==> src/rtl/madd_msub_pkg.sv <==
// Shared definitions for the modular add/subtract sequencer: FSM states,
// default operand length and the datapath select encodings.
package madd_msub_pkg;

  localparam int unsigned MM_WORDS = 16;

  typedef enum logic [2:0] {
    IDLE,
    LOAD_A,
    LOAD_B,
    LOAD_P,
    PASS1,
    PASS2,
    OUT,
    FIN
  } state_t;

  typedef enum logic {MUX0_REGA  = 1'b0, MUX0_REGS0 = 1'b1} mux0_sel_t;
  typedef enum logic {MUX1_REGB  = 1'b0, MUX1_REGP  = 1'b1} mux1_sel_t;
  typedef enum logic {CARRY_REG  = 1'b0, CARRY_ADDSUB = 1'b1} carry_sel_t;

endpackage

==> src/rtl/word_cnt.sv <==
// Word position counter for the serial datapath: counts enabled cycles,
// wraps to zero after WORDS-1 and flags the last word.
module word_cnt #(
  parameter int unsigned WORDS = 16,
  parameter int unsigned CW    = $clog2(WORDS)
) (
  input  logic          clk,
  input  logic          rst,
  input  logic          en,
  output logic [CW-1:0] cnt,
  output logic          last
);

  assign last = (cnt == CW'(WORDS - 1));

  // NOTE: state registers use non-blocking assignments so every flop samples
  // pre-edge values, regardless of block ordering in simulation.
  always_ff @(posedge clk or posedge rst) begin
    if (rst)
      cnt <= '0;
    else if (en)
      cnt <= last ? '0 : cnt + CW'(1);
  end

endmodule

==> src/rtl/madd_msub_ctrl.sv <==
// Sequencer for a word-serial (a+b) mod p / (a-b) mod p datapath: loads three
// operands, runs a raw pass and a correction pass, then streams the result.
module madd_msub_ctrl
  import madd_msub_pkg::*;
#(
  parameter int unsigned WORDS = MM_WORDS
) (
  input  logic clk,
  input  logic rst,
  input  logic start,
  input  logic op,
  input  logic in_valid,
  output logic in_ready,
  output logic out_valid,
  input  logic out_ready,
  output logic res_sel,
  output logic busy,
  output logic done,
  input  logic sign_a_b,
  input  logic sign_a_b_p,
  output logic rega_we,
  output logic regb_we,
  output logic regp_we,
  output logic regs0_we,
  output logic regs1_we,
  output logic dff1_we,
  output logic rega_cyc,
  output logic regb_cyc,
  output logic regp_cyc,
  output logic regs0_cyc,
  output logic regs1_cyc,
  output logic mux0_sel,
  output logic mux1_sel,
  output logic carry_sel,
  output logic add_sub
);

  localparam int unsigned CW = $clog2(WORDS);

  state_t          state_q, state_d;
  logic            op_q;
  logic            cnt_en;
  logic [CW-1:0]   cnt;
  logic            cnt_last;

  word_cnt #(.WORDS(WORDS), .CW(CW)) u_word_cnt (
    .clk  (clk),
    .rst  (rst),
    .en   (cnt_en),
    .cnt  (cnt),
    .last (cnt_last)
  );

  always_ff @(posedge clk or posedge rst) begin
    if (rst) begin
      state_q <= IDLE;
      op_q    <= 1'b0;
      res_sel <= 1'b0;
    end else begin
      state_q <= state_d;
      if (state_q == IDLE && start)
        op_q <= op;
      // Subtract decides on the sign of a-b; add decides on the sign of a+b-p.
      if (state_q == PASS1 && cnt_last && op_q)
        res_sel <= sign_a_b;
      if (state_q == PASS2 && cnt_last && !op_q)
        res_sel <= ~sign_a_b_p;
    end
  end

  assign busy = (state_q != IDLE);

  always_comb begin
    // NOTE: every output gets a default before the case, so no path through
    // the block leaves a variable unassigned and no latch is inferred.
    state_d   = state_q;
    cnt_en    = 1'b0;
    in_ready  = 1'b0;
    out_valid = 1'b0;
    done      = 1'b0;
    rega_we   = 1'b0;
    regb_we   = 1'b0;
    regp_we   = 1'b0;
    regs0_we  = 1'b0;
    regs1_we  = 1'b0;
    dff1_we   = 1'b0;
    rega_cyc  = 1'b0;
    regb_cyc  = 1'b0;
    regp_cyc  = 1'b0;
    regs0_cyc = 1'b0;
    regs1_cyc = 1'b0;
    mux0_sel  = MUX0_REGA;
    mux1_sel  = MUX1_REGB;
    carry_sel = CARRY_REG;
    add_sub   = 1'b0;

    case (state_q)
      IDLE: if (start) state_d = LOAD_A;

      LOAD_A: begin
        in_ready = 1'b1;
        if (in_valid) begin
          rega_we = 1'b1;
          cnt_en  = 1'b1;
          if (cnt_last) state_d = LOAD_B;
        end
      end

      LOAD_B: begin
        in_ready = 1'b1;
        if (in_valid) begin
          regb_we = 1'b1;
          cnt_en  = 1'b1;
          if (cnt_last) state_d = LOAD_P;
        end
      end

      LOAD_P: begin
        in_ready = 1'b1;
        if (in_valid) begin
          regp_we = 1'b1;
          cnt_en  = 1'b1;
          if (cnt_last) state_d = PASS1;
        end
      end

      PASS1: begin
        cnt_en    = 1'b1;
        mux0_sel  = MUX0_REGA;
        mux1_sel  = MUX1_REGB;
        add_sub   = op_q;
        rega_cyc  = 1'b1;
        regb_cyc  = 1'b1;
        regs0_we  = 1'b1;
        carry_sel = (cnt == '0) ? CARRY_ADDSUB : CARRY_REG;
        dff1_we   = cnt_last;
        if (cnt_last) state_d = PASS2;
      end

      // Correction pass: add p back after a-b, or try a+b-p after an add.
      PASS2: begin
        cnt_en    = 1'b1;
        mux0_sel  = MUX0_REGS0;
        mux1_sel  = MUX1_REGP;
        add_sub   = ~op_q;
        regs0_cyc = 1'b1;
        regp_cyc  = 1'b1;
        regs1_we  = 1'b1;
        carry_sel = (cnt == '0) ? CARRY_ADDSUB : CARRY_REG;
        if (cnt_last) state_d = OUT;
      end

      OUT: begin
        out_valid = 1'b1;
        if (out_ready) begin
          cnt_en    = 1'b1;
          regs0_cyc = ~res_sel;
          regs1_cyc = res_sel;
          if (cnt_last) state_d = FIN;
        end
      end

      FIN: begin
        done    = 1'b1;
        state_d = IDLE;
      end

      default: state_d = IDLE;
    endcase
  end

endmodule

==> config.mk <==
export PLATFORM = ihp-sg13g2
export DESIGN_NAME = madd_msub_ctrl
export DESIGN_NICKNAME = d
export VERILOG_FILES = /design/src/rtl/madd_msub_pkg.sv /design/src/rtl/word_cnt.sv /design/src/rtl/madd_msub_ctrl.sv
export SDC_FILE = /design/constraint.sdc
export NUM_CORES = 1
export LEC_CHECK = 0
export BUFFER_PORTS_ARGS = -buffer_cell sg13g2_buf_2
export CELL_PAD_IN_SITES_DETAIL_PLACEMENT = 0
export CELL_PAD_IN_SITES_GLOBAL_PLACEMENT = 1
export CORE_AREA = 18 18 81 84
export DETAILED_ROUTE_END_ITERATION = 12
export DIE_AREA = 0 0 99 102
export GPL_TIMING_DRIVEN = 0
export PLACE_DENSITY_LB_ADDON = 0.2
export SYNTH_ARGS = -nofsm -noshare
export SYNTH_HDL_FRONTEND = slang
export SYNTH_SLANG_ARGS = --single-unit
==> constraint.sdc <==
create_clock -name clk -period 1.3 [get_ports clk]
set_clock_uncertainty 0.1 [all_clocks]
set_input_delay 0.26 -clock clk [delete_from_list [all_inputs] [get_ports clk]]
set_output_delay 0.26 -clock clk [all_outputs]
set_load 0.005 [all_outputs]
==> results of run 1 <==
-- area by class of cell --
type / instances / area share, %
Buffer: 6 / 5.37
Clock buffer: 3 / 1.79
Clock inverter: 1 / 0.358
Inverter: 7 / 2.74
Multi-Input combinational cell: 56 / 37.7
Sequential cell: 9 / 29.2
Timing Repair Buffer: 36 / 22.8
-- cells by family after synthesis --
family / Yosys count / share of synthesized area, %
AND/OR/NAND/NOR: 36 / 28.6
AO/OA/AOI/OAI: 14 / 12.3
buffers and inverters: 14 / 11.7
flip-flops: 9 / 39.3
XOR/XNOR: 5 / 6.47
multiplexers: 1 / 1.62
-- stage by stage --
step | worst slack, ns | instances
global route | -0.000497 | 118
CTS | -0.0107 | 116
detailed placement | -0.0154 | 110
floorplan | 0.300 | 79
global placement | 0.108 | 106
finish | 0.0683 | 118
-- worst max-delay path, stage by stage, from the launching register on --
cell      delay (ns)
dfrbpq_1        0.19
buf_2           0.11
nand2b_2        0.13
buf_1           0.08
nor2_2          0.06
buf_1           0.07
buf_2           0.07
-- routing by layer --
layer | routed length [um] | up-vias | track usage (%)
Metal1 | - | 348 | -
Metal2 | 1690 | 259 | 10.9
Metal3 | 1030 | 4 | 5.28
Metal4 | 11 | 0 | 0
Metal5 | 0 | - | 0
-- synthesized netlist by cell type, drive strengths merged --
master / number / area (sq um)
nor2: 11 / 79.8
dfrbpq: 9 / 441
and4: 2 / 29.0
nor2b: 2 / 18.1
o21ai: 4 / 36.3
nand3b: 1 / 12.7
xnor2: 4 / 58.1
xor2: 1 / 14.5
and2: 2 / 18.1
inv: 7 / 39.9
nand2b: 4 / 36.3
a22oi: 3 / 32.5
nor4: 1 / 10.9
nand2: 5 / 36.3
nand3: 3 / 27.2
and3: 1 / 12.7
nor3: 1 / 9.07
a21oi: 6 / 54.4
mux2: 1 / 18.1
buf: 7 / 90.7
nand4: 2 / 21.8
a221oi: 1 / 14.5
or2: 1 / 9.07
-- timing repair --
item	4_1_cts	5_1_grt
setup endpoints to repair	18	12
hold endpoints to repair	0	0
cloned	0	0
setup buffers	2	3
hold buffers	0	0
pin swaps	0	5
resized for setup	8	7
-- power groups by stage --
stage / Combinational [uW] / Clock, uW / Sequential, uW
4_1_cts: 412 / 117 / 600
6_report: 422 / 114 / 606
3_5_place_dp: 386 / 0 / 605
3_3_place_gp: 357 / 0 / 617
5_1_grt: 470 / 131 / 615
2_1_floorplan: 258 / 0 / 595
-- state kept, by name, summed over array words and instances, names as in the netlist --
| register | count |
|---|---|
| res_sel | 1 |
| op_q | 1 |
| u_word_cnt.cnt | 4 |
| state_q | 3 |
-- final timing paths --
| path | end | slack (ns) | depth (start not counted) |
|---|---|---|---|
| worst max-delay path | regb_cyc | 0.07 | 6 |
| worst min-delay path | op_q$_DFFE_PP0P_ | 0.18 | 2 |
| worst max register to register | u_word_cnt.cnt[3]$_DFFE_PP0P_ | 0.19 | 6 |
| worst min register to register | u_word_cnt.cnt[3]$_DFFE_PP0P_ | 0.22 | 1 |
| max in group asynchronous | state_q[2]$_DFFE_PP0P_ | 0.58 | 3 |
| min in group asynchronous | u_word_cnt.cnt[2]$_DFFE_PP0P_ | 0.21 | 2 |
-- cell usage in the layout, fill, tap and decap left out --
cell type  Yosys  final
buf_2          1     32
buf_1          5     10
nor2_1        11      8
dfrbpq_1       9      7
inv_1          6      6
a21oi_1        6      6
nand2_1        5      5
o21ai_1        4      4
xnor2_1        4      4
nand2b_1       4      3
a22oi_1        3      3
nor2_2         0      3
nand3_1        3      3
inv_2          1      2
and4_1         2      2
and2_1         2      2
nand4_1        2      2
nor2b_1        2      2
buf_8          0      2
dfrbpq_2       0      2
buf_16         1      1
a221oi_1       1      1
xor2_1         1      1
nand2b_2       0      1
nor3_2         0      1
nor4_1         1      1
and3_1         1      1
nand3b_1       1      1
mux2_1         1      1
or2_1          1      1
==> impl_metrics.tcl, run 1 <==
set metrics [dict create \
    run_status "completed" \
    syn-instance-count 79 \
    detail_route.drc_violations 0 \
    max_clock_freq_mhz 812 \
    cts-htree-levels 1 \
    die_height_um 102 \
    gp_congestion 0.455 \
    ys_ff_latch 9 \
    sequential_cell_area_sq_um 445 \
    total_power_uw 1140 \
    hpwlAfterDp_um 2200 \
    synth_nets 87 \
    report.final.slew_viol_count 0 \
    ioPinCount 28 \
    flow.area_growth_from_synthesis_pct 35.6 \
    synth_warnings 1 \
    clk-insertion-delay-late_ns 0.16 \
    crit_path_end_kind "output port" \
    viasPerCell 5.18 \
    switchingPower_uw 347 \
    tns_ns 0 \
    tritoncts_num_sinks 9 \
    hold_path.class "in2reg" \
    share_seq_of_total_power_pct 53.0 \
    max-slew-margin-rel_pct 90.1 \
    grt_antenna_before_repair 0 \
    detailedRoute.firstIterationViolations 33 \
    cts_buffers 3 \
    layout.nets 127 \
    fp-row-count 17 \
    max-cap-violations 0 \
    grt_start_max_net_pins 9 \
    critPathLaunchType "register" \
    power.clock.fraction_pct 10.0 \
    worstPathMaxFanout 8 \
    design.die.area_sq_um 10100 \
    core_sq_um 4010 \
    cts.path.max_buffers 2 \
    multi_input_comb_area_sq_um 573 \
    die-width_um 99 \
    tritoncts_clock_tree "built" \
    drt_pass_1_iters 3 \
    final_antenna_net_count 0 \
    route.final.wire_length_um 2740 \
    period_share_pct 94.7 \
    nFillCells 284 \
    combinationalPowerShare_pct 37.0 \
    worst_pin_slew_ns 0.248 \
    vias_in_the_first_global_route 658 \
    final_util_pct 37.9 \
    path_class "reg2out" \
    largest_vdd_supply_drop_mv 4.47 \
    portBuffers 27 \
    diodes 0 \
    wire_per_inst_um 23.2 \
    gr-total-overflow 0 \
    arrival_ns 0.87 \
    final.hold.worst_slack_ns 0.184 \
    netlist-cell-type-count 26 \
    postPlaceCellArea_sq_um 1400 \
    max_fanout_violation_count 0 \
    hold_violations 0 \
    worstPathRequired_ns 0.94 \
    postSynthAreaPerCell_sq_um 14.2 \
    synth-seq-area-share_pct 39.3 \
    setup_violations 0 \
    global_route.usage.total_pct 3.90 \
    power_density_nw_per_um2 751 \
    post_route_cells_drive_above_1_share_pct 37.3 \
    synth.cell_area_sq_um 1120 \
    final_period_minus_worst_setup_slack_ns 1.23 \
    reg2reg_from "state_q[2]$_DFFE_PP0P_" \
    final_standard_cell_area_without_fillers_sq_um 1520 \
    initial_util_pct 28.0 \
    hp-start "op" \
    tapCellCount 0 \
    detailroute.via_count 611 \
    p_int_uw 795 \
    power_leakage_uw 0.159 \
    p_sw_share_pct 30.4 \
    cts_root_buffer "buf_2" \
    clkSlewWorstSetupHoldPaths_ns 0.06 \
    setup.worst_path.start "state_q[1]$_DFFE_PP0P_" \
    global_route_wire_length_before_repair_um 4280 \
]
(Power assumes the default switching activity.)
==> inputs of run 2 (changes only) <==
--- a/config.mk
+++ b/config.mk
@@ -9,9 +9,11 @@
 export CELL_PAD_IN_SITES_DETAIL_PLACEMENT = 0
 export CELL_PAD_IN_SITES_GLOBAL_PLACEMENT = 1
 export CORE_AREA = 18 18 81 84
+export CTS_BUF_LIST = sg13g2_buf_8
+export CTS_CLUSTER_SIZE = 8
 export DETAILED_ROUTE_END_ITERATION = 12
 export DIE_AREA = 0 0 99 102
-export GPL_TIMING_DRIVEN = 0
+export GPL_TIMING_DRIVEN = 1
 export PLACE_DENSITY_LB_ADDON = 0.2
 export SYNTH_ARGS = -nofsm -noshare
 export SYNTH_HDL_FRONTEND = slang
==> run 2 against run 1 <==
  * Sequential share of layout area grew 2.4 points
  * Critical path depth shrank 1
  * Sequential power grew 2%
  * Sequential cell count is the same
  * Via count shrank 0.33%
==> impl_metrics.tcl, run 2 (same netlist as run 1, synthesis figures left out) <==
set metrics [dict create \
    max_clock_freq_mhz 820 \
    placedCellCount 104 \
    postCtsHoldBufs 0 \
    route.final.wire_length_um 2590 \
    layoutNonFillerInstCount 108 \
    grt_antenna_before_repair 0 \
    worst_hold_path.num_cells 1 \
    final.hold.worst_slack_ns 0.215 \
    largest_vdd_supply_drop_mv 6.29 \
    most_common_cell_after_layout_fill_and_taps_aside "buf_2" \
    ioPinCount 28 \
    final_antenna_net_count 0 \
    diodes 0 \
    layout.nets 117 \
    tritoncts_clock_tree "built" \
    viasPerCell 5.64 \
    cts_buffers 3 \
    final_period_minus_worst_setup_slack_ns 1.22 \
    reg2reg_from "state_q[1]$_DFFE_PP0P_" \
    final_standard_cell_area_without_fillers_sq_um 1390 \
    post_cts.repair.setup_buffers 0 \
    clk-insertion-delay-late_ns 0.13 \
    nFillCells 278 \
    flow.area_growth_from_synthesis_pct 24.3 \
    die_height_um 102 \
    portBuffers 27 \
    crit_path_end_kind "output port" \
    drt_pass_1_iters 4 \
    cts_root_buffer "buf_8" \
    p_sw_share_pct 28.4 \
    fp-row-count 17 \
    path_class "reg2out" \
    grt_start_max_net_pins 9 \
    run_status "completed" \
    total_power_uw 1210 \
    design.die.area_sq_um 10100 \
    tns_ns 0 \
    tapCellCount 0 \
    metal4RoutedLength_um 78 \
    die-width_um 99 \
    global_route_wire_length_before_repair_um 3980 \
    regToRegSetupSlack_ns 0.19 \
    gp_congestion 0.455 \
    maxUsedRoutingLayer "Metal4" \
    timing.rr.end "u_word_cnt.cnt[3]$_DFFE_PP0P_" \
    rr_worst_depth 5 \
    arrival_ns 0.86 \
    routed-wl-metal3_um 1080 \
    detailedRoute.firstIterationViolations 61 \
    wire_per_inst_um 23.9 \
    report.final.slew_viol_count 0 \
    critPathLaunchType "register" \
    cts.path.max_buffers 2 \
    hpwlAfterDp_um 2140 \
    setup_violations 0 \
    postCtsResizedCells 0 \
    max_fanout_violation_count 0 \
    max-cap-violations 0 \
    max_flop_register "u_word_cnt.cnt" \
    detail_route.drc_violations 0 \
    global_route.usage.total_pct 3.79 \
    combinationalPowerShare_pct 28.2 \
    grt_setup_unrepaired "no" \
    max-slew-margin-rel_pct 92.3 \
    min_delay_worst_endpoint "u_word_cnt.cnt[2]$_DFFE_PP0P_" \
    tritoncts_num_sinks 9 \
    p_int_uw 869 \
    biggestRegsByFlops "u_word_cnt.cnt x4, state_q x3" \
    postPlaceCellArea_sq_um 1310 \
    worst_pin_slew_ns 0.194 \
    initial_util_pct 28.0 \
    power_leakage_uw 0.168 \
    largest_register_ff_count 4 \
    worstPathMaxFanout 5 \
    cts-htree-levels 1 \
    share_seq_of_total_power_pct 50.9 \
    detailroute.via_count 609 \
    power.clock.fraction_pct 20.9 \
    power_density_nw_per_um2 870 \
    hp-start "u_word_cnt.cnt[2]$_DFFE_PP0P_" \
    post_route_cells_drive_above_1_share_pct 29.6 \
    clkSlewWorstSetupHoldPaths_ns 0.03 \
    period_share_pct 93.8 \
    drt-metal2-wl_um 1420 \
    worstPathRequired_ns 0.94 \
    hold_path.class "reg2reg" \
    hold_violations 0 \
    core_sq_um 4010 \
    switchingPower_uw 344 \
    gr-total-overflow 0 \
    vias_in_the_first_global_route 602 \
    most-common-layout-cells "27 x buf_2, 11 x nor2_1, 9 x dfrbpq_1, 7 x inv_1, 6 x a21oi_1" \
]
-- run 2: layer usage --
layer | up-vias | track usage, %
Metal4 | 0 | 0
Metal1 | 328 | -
Metal5 | - | 0
Metal3 | 11 | 5.35
Metal2 | 270 | 10.3
-- run 2: worst max-delay path, stage by stage, from the launching register on --
cell      delay, ns
dfrbpq_1       0.21
inv_1          0.09
nor2_1         0.11
and2_1         0.12
and3_1         0.12
buf_2          0.07
-- run 2: worst max path at each step --
stage	startpoint	end	cells past startpoint	slack, ns
2_1_floorplan	state_q[1]$_DFFE_PP0P_	regs1_cyc	4	0.30
3_5_place_dp	state_q[1]$_DFFE_PP0P_	u_word_cnt.cnt[3]$_DFFE_PP0P_	5	0.19
6_report	state_q[1]$_DFFE_PP0P_	regs1_cyc	5	0.08
4_1_cts	state_q[2]$_DFFE_PP0P_	regp_cyc	3	0.06
5_1_grt	state_q[1]$_DFFE_PP0P_	regs0_cyc	5	0.006
3_3_place_gp	state_q[2]$_DFFE_PP0P_	regp_cyc	3	0.19
-- run 2: layout make-up --
class / count / area (sq um) / area share [%]
clock buffer: 3 / 70.8 / 5.08
timing repair buffer: 32 / 281 / 20.2
multi-input combinational: 56 / 555 / 39.8
clock inverter: 1 / 5.44 / 0.391
sequential: 9 / 441 / 31.6
inverter: 7 / 39.9 / 2.86
-- run 2: power by group through the flow --
stage	clock network (uW)	logic, uW	registers (uW)
after floorplan	0	258	595
after global routing	274	381	633
final	254	342	618
after detailed placement	0	339	621
after global placement	0	347	615
after CTS	262	342	616
-- run 2: per-stage QoR --
stage,utilization (%),worst slack (ns)
floorplan,-,0.300
global placement,32.7,0.194
detailed placement,32.7,0.193
CTS,34.6,0.0650
global route,34.8,0.00551
finish,34.8,0.0802
==> inputs of run 3 (changes only) <==
--- a/config.mk
+++ b/config.mk
@@ -5,7 +5,6 @@
 export SDC_FILE = /design/constraint.sdc
 export NUM_CORES = 1
 export LEC_CHECK = 0
-export BUFFER_PORTS_ARGS = -buffer_cell sg13g2_buf_2
 export CELL_PAD_IN_SITES_DETAIL_PLACEMENT = 0
 export CELL_PAD_IN_SITES_GLOBAL_PLACEMENT = 1
 export CORE_AREA = 18 18 81 84
@@ -13,6 +12,7 @@
 export CTS_CLUSTER_SIZE = 8
 export DETAILED_ROUTE_END_ITERATION = 12
 export DIE_AREA = 0 0 99 102
+export DONT_BUFFER_PORTS = 1
 export GPL_TIMING_DRIVEN = 1
 export PLACE_DENSITY_LB_ADDON = 0.2
 export SYNTH_ARGS = -nofsm -noshare
==> run 3 against run 2 <==
  * Global-route usage down 0.31 points
  * Critical path depth down 1
  * Clock power fell by 3%
  * Power decreased by 5.0%
  * First-iteration DRC count is 51% lower
  * Sequential power about the same
  * Maximum frequency grew 3.5%
  * Non-clock buffer count is 28 lower
  * Combinational power decreased by 16%
  * Critical path type unchanged
  * Critical endpoint unchanged
==> impl_metrics.tcl, run 3 (same netlist as run 1, synthesis figures left out) <==
set metrics [dict create \
    run_status "completed" \
    core_sq_um 4010 \
    drt_pass_1_iters 4 \
    worstPathMaxFanout 6 \
    report.final.slew_viol_count 0 \
    die_height_um 102 \
    dp_slack_ns 0.213 \
    critPathLaunchType "register" \
    nFillCells 296 \
    reg2reg_from "state_q[0]$_DFFE_PP0P_" \
    tritoncts_num_sinks 9 \
    grt_start_max_net_pins 9 \
    worst_pin_slew_ns 0.231 \
    detail_route.drc_violations 0 \
    min_delay_worst_endpoint "op_q$_DFFE_PP0P_" \
    fp-row-count 17 \
    timing.rr.end "u_word_cnt.cnt[3]$_DFFE_PP0P_" \
    vias_in_the_first_global_route 546 \
    most-common-layout-cells "10 x nor2_1, 9 x dfrbpq_1, 7 x inv_1, 6 x a21oi_1, 5 x nand2_1" \
    path_class "reg2out" \
    hold_path.class "in2reg" \
    grt_setup_unrepaired "no" \
    final_util_pct 28.4 \
    rr_worst_depth 4 \
    final_period_minus_worst_setup_slack_ns 1.18 \
    layoutNonFillerInstCount 80 \
    power_leakage_uw 0.178 \
    cts-htree-levels 1 \
    tritoncts_clock_tree "built" \
    worstPathRequired_ns 0.94 \
    max-slew-margin-rel_pct 90.8 \
    design.die.area_sq_um 10100 \
    cts_buffers 3 \
    worst_hold_path.num_cells 1 \
    hp-start "op" \
    final_antenna_net_count 0 \
    max_clock_freq_mhz 849 \
    global_route_wire_length_before_repair_um 3700 \
    portBuffers 0 \
    hold_violations 0 \
    post_route_cells_drive_above_1_share_pct 6.25 \
    initial_util_pct 28.0 \
    cts_root_buffer "buf_8" \
    largest_register_ff_count 4 \
    detailedRoute.firstIterationViolations 30 \
    largest_vdd_supply_drop_mv 2.02 \
    detailroute.via_count 503 \
    postPlaceCellArea_sq_um 1060 \
    tapCellCount 0 \
    clkSlewWorstSetupHoldPaths_ns 0.03 \
    most_common_cell_after_layout_fill_and_taps_aside "nor2_1" \
    layout.nets 89 \
    final_standard_cell_area_without_fillers_sq_um 1140 \
    setup_violations 0 \
    power_density_nw_per_um2 1010 \
    max_flop_register "u_word_cnt.cnt" \
    hpwlAfterDp_um 1900 \
    flow.area_growth_from_synthesis_pct 1.62 \
    period_share_pct 90.7 \
    diodes 0 \
    grt_antenna_before_repair 0 \
    tns_ns 0 \
    postLayoutSetupSlackWorst_ns 0.121 \
    placedCellCount 76 \
    die-width_um 99 \
    max_fanout_violation_count 0 \
    routed-wl-metal3_um 1100 \
    route.final.wire_length_um 2310 \
    cts.path.max_buffers 2 \
    metal4RoutedLength_um 36 \
    regToRegSetupSlack_ns 0.26 \
    ioPinCount 28 \
    gr-total-overflow 0 \
    wire_per_inst_um 28.9 \
    drt-metal2-wl_um 1170 \
    global_route.usage.total_pct 3.47 \
    biggestRegsByFlops "u_word_cnt.cnt x4, state_q x3" \
    clk-insertion-delay-late_ns 0.12 \
    gp_congestion 0.463 \
    max-cap-violations 0 \
    arrival_ns 0.82 \
    viasPerCell 6.29 \
    crit_path_end_kind "output port" \
]
run 3: routing by layer:
metal,track usage [%],vias to the layer above,part of all wire (%)
Metal4,0,0,1.6
Metal3,5.50,5,48
Metal1,-,270,-
Metal2,8.70,228,51
Metal5,0,-,0
run 3: final cells by class:
cell class                      instances  area (sq um)  share of cell area (%)
Multi-Input combinational cell         56           553                    48.6
Sequential cell                         9           441                    38.7
Clock buffer                            3          70.8                    6.21
Inverter                                7          39.9                    3.50
Timing Repair Buffer                    4          29.0                    2.55
Clock inverter                          1          5.44                   0.478
run 3: per-stage QoR:
| step | hold slack [ns] | power (uW) |
|---|---|---|
| 6_report | 0.164 | 1150 |
| 5_1_grt | 0.159 | 1230 |
| 4_1_cts | 0.160 | 1160 |
| 3_5_place_dp | 0.200 | 913 |
| 3_3_place_gp | 0.202 | 915 |
| 2_1_floorplan | 0.180 | 853 |
run 3: power breakdown:
part	internal, uW	total (uW)	switching (uW)
Clock	172	246	73.8
Combinational	133	286	153
Sequential	523	620	96.9
run 3: how the worst max path moves through the flow:
stage | start | to | slack [ns] | cells past startpoint
floorplan | state_q[1]$_DFFE_PP0P_ | regs1_cyc | 0.30 | 4
global placement | state_q[2]$_DFFE_PP0P_ | mux0_sel | 0.20 | 2
detailed placement | state_q[2]$_DFFE_PP0P_ | mux0_sel | 0.21 | 2
CTS | state_q[2]$_DFFE_PP0P_ | mux0_sel | 0.07 | 2
global route | u_word_cnt.cnt[0]$_DFFE_PP0P_ | dff1_we | 0.006 | 2
finish | state_q[1]$_DFFE_PP0P_ | regs1_cyc | 0.12 | 4
run 3: repair_timing:
action / in CTS / in global routing
hold buffers: 0 / 0
endpoints found under the setup margin: 0 / 4
resized for setup: 0 / 1
setup buffers: 0 / 0
run 3: worst max-delay path, cell delays in order, from the launching register on:
cell	delay (ns)
dfrbpq_1	0.22
inv_1	0.09
nor2_1	0.11
and2_1	0.14
and3_1	0.14
